## src/rtl/mips_bus_pkg.sv

```systemverilog
// Shared types, default addresses and helpers for the bus-interface MIPS fetch stage.
package mips_bus_pkg;

  localparam logic [31:0] RESET_VECTOR_DEF = 32'hBFC0_0000;
  localparam logic [31:0] HALT_ADDR_DEF    = 32'h0000_0000;
  localparam logic [3:0]  BYTEENABLE_ALL   = 4'hF;

  typedef enum logic [1:0] {
    FETCH,
    HOLD,
    HALTED
  } fetch_state_t;

  // Source of the next PC, chosen by the fetch FSM and applied by ifetch_pc.
  typedef enum logic [1:0] {
    PC_KEEP,
    PC_INC,
    PC_TARGET,
    PC_PEND
  } pc_sel_t;

  function automatic logic [31:0] bswap32(input logic [31:0] w);
    logic [31:0] r;
    for (int i = 0; i < 4; i++) begin
      r[8*i +: 8] = w[8*(3-i) +: 8];
    end
    return r;
  endfunction

  function automatic logic [31:0] word_align(input logic [31:0] a);
    return {a[31:2], 2'b00};
  endfunction

endpackage

```

## src/rtl/ifetch_pc.sv

```systemverilog
// Program counter and deferred-redirect storage for the fetch stage.
// The FSM picks the next-PC source; this block owns the registers and the mux.
module ifetch_pc
  import mips_bus_pkg::*;
#(
  parameter logic [31:0] RESET_VECTOR = RESET_VECTOR_DEF
) (
  input  logic          clk,
  input  logic          reset_n,
  input  pc_sel_t       pc_sel_i,
  input  logic          pend_set_i,
  input  logic          pend_clr_i,
  input  logic [31:0]   redirect_target_i,
  output logic [31:0]   pc_o,
  output logic [31:0]   pc_inc_o,
  output logic [31:0]   redir_pc_o,
  output logic          redir_pend_o
);

  logic [31:0] pc_q, pc_d;
  logic [31:0] redir_pc_q, redir_pc_d;
  logic        redir_pend_q, redir_pend_d;
  logic [31:0] target_al;

  assign target_al = word_align(redirect_target_i);
  assign pc_inc_o  = pc_q + 32'd4;

  // NOTE: every variable written here gets a default first, so no path can infer a latch.
  always_comb begin
    pc_d         = pc_q;
    redir_pc_d   = redir_pc_q;
    redir_pend_d = redir_pend_q;

    unique case (pc_sel_i)
      PC_INC:    pc_d = pc_inc_o;
      PC_TARGET: pc_d = target_al;
      PC_PEND:   pc_d = redir_pc_q;
      default:   pc_d = pc_q;
    endcase

    // A newer redirect during a stalled read simply overwrites the stored target.
    if (pend_set_i) begin
      redir_pend_d = 1'b1;
      redir_pc_d   = target_al;
    end else if (pend_clr_i) begin
      redir_pend_d = 1'b0;
    end
  end

  // NOTE: state registers use non-blocking assignments so every flop samples pre-edge values.
  always_ff @(posedge clk or negedge reset_n) begin
    if (!reset_n) begin
      pc_q         <= RESET_VECTOR;
      redir_pc_q   <= '0;
      redir_pend_q <= 1'b0;
    end else begin
      pc_q         <= pc_d;
      redir_pc_q   <= redir_pc_d;
      redir_pend_q <= redir_pend_d;
    end
  end

  assign pc_o         = pc_q;
  assign redir_pc_o   = redir_pc_q;
  assign redir_pend_o = redir_pend_q;

endmodule

```

## src/rtl/ifetch_bus.sv

```systemverilog
// Instruction fetch stage: Avalon-MM read master, holding IR with valid/ready
// handshake towards decode, branch/jump redirects and halt detection.
module ifetch_bus
  import mips_bus_pkg::*;
#(
  parameter logic [31:0] RESET_VECTOR = RESET_VECTOR_DEF,
  parameter logic [31:0] HALT_ADDR    = HALT_ADDR_DEF,
  parameter bit          SWAP_BYTES   = 1'b0
) (
  input  logic        clk,
  input  logic        reset_n,
  output logic [31:0] avm_address,
  output logic        avm_read,
  output logic [3:0]  avm_byteenable,
  input  logic        avm_waitrequest,
  input  logic [31:0] avm_readdata,
  input  logic        redirect_valid,
  input  logic [31:0] redirect_target,
  input  logic        instr_ready,
  output logic        instr_valid,
  output logic [31:0] instr_word,
  output logic [31:0] instr_pc,
  output logic        active
);

  fetch_state_t state_q, state_d;
  logic         avm_read_q, avm_read_d;
  logic         instr_valid_q, instr_valid_d;
  logic [31:0]  instr_word_q, instr_pc_q;
  logic         capture;
  pc_sel_t      pc_sel;
  logic         pend_set, pend_clr;
  logic         go_halt;

  logic [31:0]  pc, pc_inc, redir_pc;
  logic         redir_pend;
  logic [31:0]  fetch_word;

  ifetch_pc #(
    .RESET_VECTOR (RESET_VECTOR)
  ) u_pc (
    .clk               (clk),
    .reset_n           (reset_n),
    .pc_sel_i          (pc_sel),
    .pend_set_i        (pend_set),
    .pend_clr_i        (pend_clr),
    .redirect_target_i (redirect_target),
    .pc_o              (pc),
    .pc_inc_o          (pc_inc),
    .redir_pc_o        (redir_pc),
    .redir_pend_o      (redir_pend)
  );

  assign fetch_word = SWAP_BYTES ? bswap32(avm_readdata) : avm_readdata;

  always_comb begin
    state_d       = state_q;
    avm_read_d    = avm_read_q;
    instr_valid_d = instr_valid_q;
    capture       = 1'b0;
    pc_sel        = PC_KEEP;
    pend_set      = 1'b0;
    pend_clr      = 1'b0;
    go_halt       = 1'b0;

    unique case (state_q)
      FETCH: begin
        if (!avm_read_q) begin
          // Only reachable right after reset: no transfer is in flight yet.
          if (redirect_valid)       pc_sel = PC_TARGET;
          else if (pc == HALT_ADDR) state_d = HALTED;
          else                      avm_read_d = 1'b1;
        end else if (!avm_waitrequest) begin
          avm_read_d = 1'b0;
          if (redirect_valid) begin
            pc_sel   = PC_TARGET;
            pend_clr = 1'b1;
          end else if (redir_pend) begin
            pc_sel   = PC_PEND;
            pend_clr = 1'b1;
          end else begin
            capture       = 1'b1;
            instr_valid_d = 1'b1;
            state_d       = HOLD;
          end
        end else if (redirect_valid) begin
          // The stalled read cannot be aborted; remember where to go once it ends.
          pend_set = 1'b1;
        end
      end
      HOLD: begin
        if (redirect_valid) begin
          instr_valid_d = 1'b0;
          pc_sel        = PC_TARGET;
        end else if (instr_ready) begin
          instr_valid_d = 1'b0;
          pc_sel        = PC_INC;
        end
      end
      default: begin
        state_d       = HALTED;
        avm_read_d    = 1'b0;
        instr_valid_d = 1'b0;
      end
    endcase

    unique case (pc_sel)
      PC_INC:    go_halt = (pc_inc == HALT_ADDR);
      PC_TARGET: go_halt = (word_align(redirect_target) == HALT_ADDR);
      PC_PEND:   go_halt = (redir_pc == HALT_ADDR);
      default:   go_halt = 1'b0;
    endcase

    // Any PC change restarts fetching, unless the new PC is the halt address.
    if (pc_sel != PC_KEEP) begin
      state_d    = go_halt ? HALTED : FETCH;
      avm_read_d = !go_halt;
    end
  end

  always_ff @(posedge clk or negedge reset_n) begin
    if (!reset_n) begin
      state_q       <= FETCH;
      avm_read_q    <= 1'b0;
      instr_valid_q <= 1'b0;
      instr_word_q  <= '0;
      instr_pc_q    <= '0;
    end else begin
      state_q       <= state_d;
      avm_read_q    <= avm_read_d;
      instr_valid_q <= instr_valid_d;
      if (capture) begin
        instr_word_q <= fetch_word;
        instr_pc_q   <= pc;
      end
    end
  end

  assign avm_address    = pc;
  assign avm_read       = avm_read_q;
  assign avm_byteenable = BYTEENABLE_ALL;
  assign instr_valid    = instr_valid_q;
  assign instr_word     = instr_word_q;
  assign instr_pc       = instr_pc_q;
  assign active         = (state_q != HALTED);

endmodule

```

## config.mk

```make
export PLATFORM = asap7
export DESIGN_NAME = ifetch_bus
export DESIGN_NICKNAME = d
export VERILOG_FILES = /design/src/rtl/mips_bus_pkg.sv /design/src/rtl/ifetch_pc.sv /design/src/rtl/ifetch_bus.sv
export SDC_FILE = /design/constraint.sdc
export NUM_CORES = 1
export LEC_CHECK = 0
export BUFFER_PORTS_ARGS = -buffer_cell BUFx2_ASAP7_75t_R
export CORE_ASPECT_RATIO = 1.4
export CORE_UTILIZATION = 50
export CORNER = BC
export CTS_CLUSTER_DIAMETER = 25
export CTS_CLUSTER_SIZE = 25
export DETAILED_ROUTE_END_ITERATION = 6
export HOLD_SLACK_MARGIN = 15.0
export PLACE_DENSITY = 0.75
export SKIP_CTS_REPAIR_TIMING = 1
export SYNTH_ARGS = -nofsm -noshare
export SYNTH_HDL_FRONTEND = slang
export SYNTH_HIERARCHICAL = 1
export SYNTH_MINIMUM_KEEP_SIZE = 0
export SYNTH_SLANG_ARGS = --single-unit
```

## constraint.sdc

```tcl
# times in ps, capacitances in fF
create_clock -name clk -period 770 [get_ports clk]
set_input_delay 231 -clock clk [delete_from_list [all_inputs] [get_ports clk]]
set_output_delay 231 -clock clk [all_outputs]
set_load 1 [all_outputs]
```

======== Yosys cells after proc, flatten, opt, wreduce, memory -nomap -nowiden ========
Index checks and enable logic that the tools add are counted.
storage, ports and cells
  RAM bits ................................ 0
  bits in registers ....................... 131
  memories ................................ 0
  memory bits (read-only) ................. 0
  bits in latches ......................... 0
  input bits .............................. 69
operators by class
  $lt $le $gt $ge ......................... 0
  $add $sub $neg .......................... 1
  bitwise gates (word level) .............. 0
  eq/ne operators ......................... 15
  shift-type cells ........................ 0
  divide/modulo/power cells ............... 0
  mux-type cells .......................... 48
  $mul .................................... 0
  reductions and logical operators ........ 11
operators with widths
  operator                                        count
  zero test 32 bit                                3
  one-hot mux 32 bit (3 select lines)             1
  adder 32 x 3 -> 32 bit (second input constant)  1
  zero test 30 bit                                1
  2-to-1 mux 1 bit                                28
  2-to-1 mux 2 bit                                14
  != test 2 bit (second input constant)           6
  != test 4 bit (second input constant)           3
  AND reduction 5 bit                             2
  one-hot mux 2 bit (2 select lines)              2
  != test 3 bit (second input constant)           2
  == test 2 x 1 -> 1 bit (second input constant)  2
  == test 2 bit (second input constant)           2
  one-hot mux 1 bit (2 select lines)              2
  nonzero test 2 bit                              2
  one-hot mux 1 bit (3 select lines)              1
  nonzero test 3 bit                              1
  zero test 2 bit                                 1
  zero test 1 bit                                 1

======== Logic depth before layout (Yosys ltp) ========
  depth in word-level cells ............... 9
  mapped depth ............................ 12
  gate-level depth less buffers ........... 10

======== Hierarchy ========
Netlist, hierarchy kept.
modules (own cells, without submodules)
  module      area an instance (µm²)  cells an instance  times used
  ifetch_pc   59.457                  459                1
  ifetch_bus  49.426                  358                1

======== Worst setup path before layout ========
OpenSTA, ideal clock, no wires.
  path kind ............................... input-to-reg
  start ................................... in avm_waitrequest
  end ..................................... reg u_pc.pc_q[12], in the netlist u_pc/pc_o[12]
  setup time .............................. 14.7 ps
  cell stages on the path ................. 9
  slack ................................... 369.7 ps
  data arrival time ....................... 385.6 ps
  buffers on the path ..................... 2
  path through ............................ INVx1 > AO32x1 > AND2x4 > INVx1 > BUFx2 > BUFx2 > AO21x1 > AO21x1 > OA21x2
between the ends
  cells in the longest elaborated chain, start to end .. 5
  elaborated cells on any way between the ends .. 8
  those cells by class .................... eq/ne: 3; mux: 4; reduce/logical: 1
ends and longest elaborated chain
  what                                                                              line              text
  start, declared                                                                   ifetch_bus.sv:15  input logic avm_waitrequest,
  2-to-1 mux 2 bit *                                                                ifetch_bus.sv:73  end else if (!avm_waitrequest) begin
  2-to-1 mux 2 bit *                                                                ifetch_bus.sv:68  if (!avm_read_q) begin
  one-hot mux 2 bit (2 select lines) *                                              ifetch_bus.sv:66  unique case (state_q)
  net pc_sel[0]                                                                     ifetch_bus.sv:31  pc_sel_t pc_sel;
  == test 2 bit / == test 2 x 1 -> 1 bit (equally long branches)                    ifetch_pc.sv:34   unique case (pc_sel_i)
  one-hot mux 32 bit (3 select lines) / nonzero test 3 bit (equally long branches)  n/a
  end signal, assigned                                                              ifetch_pc.sv:57   pc_q <= pc_d;
  end, declared                                                                     ifetch_pc.sv:20   logic [31:0] pc_q, pc_d;
Mark *: on every way through the listed nets, which the timed path passes. The rest lies on a longest branch.
A chain may end at the register's enable or synchronous reset.

======== Worst setup path after layout ========
  start ................................... in redirect_valid
  end ..................................... reg u_pc.redir_pc_q[14], in the netlist u_pc/redir_pc_o[14]
between the ends
  cells in the longest elaborated chain, start to end .. 4
ends and longest elaborated chain
  what                  line              text
  start, declared       ifetch_bus.sv:17  input logic redirect_valid,
  2-to-1 mux 1 bit      ifetch_bus.sv:86  end else if (redirect_valid) begin
  2-to-1 mux 1 bit      ifetch_bus.sv:73
  2-to-1 mux 1 bit      ifetch_bus.sv:68
  2-to-1 mux 1 bit      ifetch_bus.sv:66
  net pend_set          ifetch_bus.sv:32  logic pend_set, pend_clr;
  end signal, assigned  ifetch_pc.sv:58   redir_pc_q <= redir_pc_d;
  end, declared         ifetch_pc.sv:21   logic [31:0] redir_pc_q, redir_pc_d;
The timed path passes the listed nets, and every way through them passes these cells.

==> impl_metrics.yaml <==
floorplanning:
  num_rows: 64
  ioPinCount: 172
  die-area_um2: 282
  initial_core_util_pct: 50.7
  fp.dieW_um: 14.5
  die_h_um: 19.5
  core_um2: 215
route:
  wirelength_um: 2380
  wl_m3_um: 1210
  vias: 8093
  drt_iter0_drc: 218
  m2_length_um: 844
  drt-vias-per-instance: 6.60
  wl_per_cell_um: 1.94
  dr.pass1.iters: 4
  drcViolationCount: 0
  wl_m4_um: 238
  ant_nets: 0
job:
  max-cap-violations: 0
cts:
  numCtsBuffers: 17
  cts_buffer_depth: 2
  cts.sinks: 129
  clk_pin_slew_worst_paths_ps: 11
  worstSkewPairLatency_ps: 64
  ctsRootBufferMaster: "BUFx4"
  htree_levels: 4
  cts_tree: "done"
worst_hold_path:
  hold_path.class: "register to register"
  holdPathStages: 1
  min_to: "instr_valid"
  holdCritStartpoint: "instr_valid"
synth:
  ys_types: 34
  postSynth.asyncResetShare_pct: 100
  ys_ff_latch: 129
  ys_warn_count: 33
  ys_seq_area_share_pct: 44.9
  synthCells: 817
  synth-main-ff-cell: "DFFASRHQNx1"
  netlist_area_um2: 109
  syn_avg_cell_area_um2: 0.133
finish:
  final_common_cell: "BUFx2"
  layout_common_cells: "BUFx2, INVx1, TIEHIx1, AO21x1, DFFASRHQNx1"
  area_delta_synth_final_pct: 21.6
  multi_input_area_um2: 49.5
  fin_nets: 1154
  diodes: 0
  drive_gt1_share_pct: 36.8
  num-fill-cells: 1201
  seq_area_um2: 48.9
worst_setup_path:
  worstPathArrival_ps: 510
  rrSetupSlack_ps: 401
  timing.rr.start: "u_pc/pc_o[2]"
  crit_type: "input pin to register"
  critPathMaxFanout: 32
  cp_data_required_time_ps: 815
  r2r_end: "state_q[1]"
  worst-r2r-cell-count: 10
  crit_path_start_kind: "input pin"
  cp-end-kind: "register"
power_and_ir_drop:
  p_per_area_nw_per_um2: 11000
  peakVddDrop_uv: 2310
  total_power_mw: 1.46
  p_leak_nw: 66.9
sta:
  hold_viol_final: 0
  finClkSkew_ps: 5.05
  tightest_slew_ps: 198
  rsz0062_at_grt: "no"
  period_minus_slack_ps: 465
  setup-tns-final_ps: 0
  finalMaxSlewViolations: 0
  finalSetupViolCount: 0
  slew_headroom_pct: 38.0
  hold_slack_ps: 39.8
  fmax_mhz: 2150
  finalCritPeriodShare_pct: 60.4
global_route:
  grt_max_degree: 67
  grt_pass1_vias: 7403
  grtUsageTotal_pct: 10.3
  grt_pass1_wl_um: 3750
  overflow: 0
place:
  gp_congestion: 0.581
  port_buffers: 163
  dp_hpwl_um: 1750
status:
  status: "finished, final reports clean"
==> worst max path at each step <==
stage / slack, ps / startpoint / cells past startpoint / endpoint
floorplan: 370 / avm_waitrequest / 9 / u_pc/pc_o[12]
global placement: 250 / redirect_valid / 5 / u_pc/redir_pc_o[14]
detailed placement: 245 / redirect_valid / 5 / u_pc/redir_pc_o[14]
CTS: 307 / redirect_valid / 5 / u_pc/redir_pc_o[14]
global route: 294 / redirect_valid / 5 / u_pc/redir_pc_o[14]
finish: 305 / redirect_valid / 5 / u_pc/redir_pc_o[14]
==> metrics by stage <==
step	utilization (%)	setup WS [ps]	std cells	instance area (um2)
floorplan	-	370	953	115
global placement	59.0	250	1194	127
detailed placement	59.0	245	1194	127
CTS	61.7	307	1226	132
global route	61.7	294	1226	132
finish	61.7	305	1226	132
==> Yosys cell counts (10+ instances only) <==
cell type    count  area, um2
XNOR2x2         35       5.61
OR2x2           11      0.962
DFFASRHQNx1    129       48.9
NAND2x1         18       1.57
OA21x2          14       1.43
OA211x2         12       1.40
AO21x1         132       11.5
OR5x1           16       1.87
INVx1          138       6.04
NOR2x1          15       1.31
OR4x1           41       4.18
BUFx2           48       3.50
OR3x1           27       2.36
AOI21x1         10       1.17
AND2x2         123       10.8
==> routing by layer <==
metal / share of wire [%] / track usage (%) / up-vias
M1: - / - / 3037
M2: 36 / 22.8 / 4416
M3: 51 / 21.4 / 544
M4: 10 / 2.98 / 96
M5: 3.4 / 3.09 / 0
M6: 0 / 0 / 0
M7: 0 / 0 / -
==> critical path, cell delays in order <==
cell,delay [ps]
BUFx2,18
AND5x1,83
INVx1,110
NAND2x1,33
OA21x2,20
==> sequential cells by signal, indices dropped and copies added (netlist names) <==
register           cells
instr_word            32
instr_valid            1
state_q                2
instr_pc              32
u_pc/pc_o             30
avm_read               1
u_pc/redir_pend_o      1
u_pc/redir_pc_o       30
==> layout make-up <==
class	instances	area share, %
inverters	139	4.60
tie cells	139	4.59
repair buffers	168	9.36
clock inverters	5	0.297
flip-flops and latches	129	36.9
well taps	128	2.82
multi-input cells	491	37.4
clock buffers	27	4.01
==> logic make-up after synthesis <==
family	count (synthesis)	share of synthesized area [%]
simple gates	264	22.5
flops	129	44.9
xor+xnor	43	6.41
buf+inv	194	9.53
compound gates	184	16.6
other cells	3	0.121
==> report_power, final <==
part           internal, mW  switching [mW]  total (mW)  leakage (nW)
Clock                 0.195           0.103       0.298          5.28
Sequential            0.422          0.0755       0.497          14.7
Combinational         0.342           0.323       0.665          46.9
No activity file was read; power rests on OpenSTA's default activity.
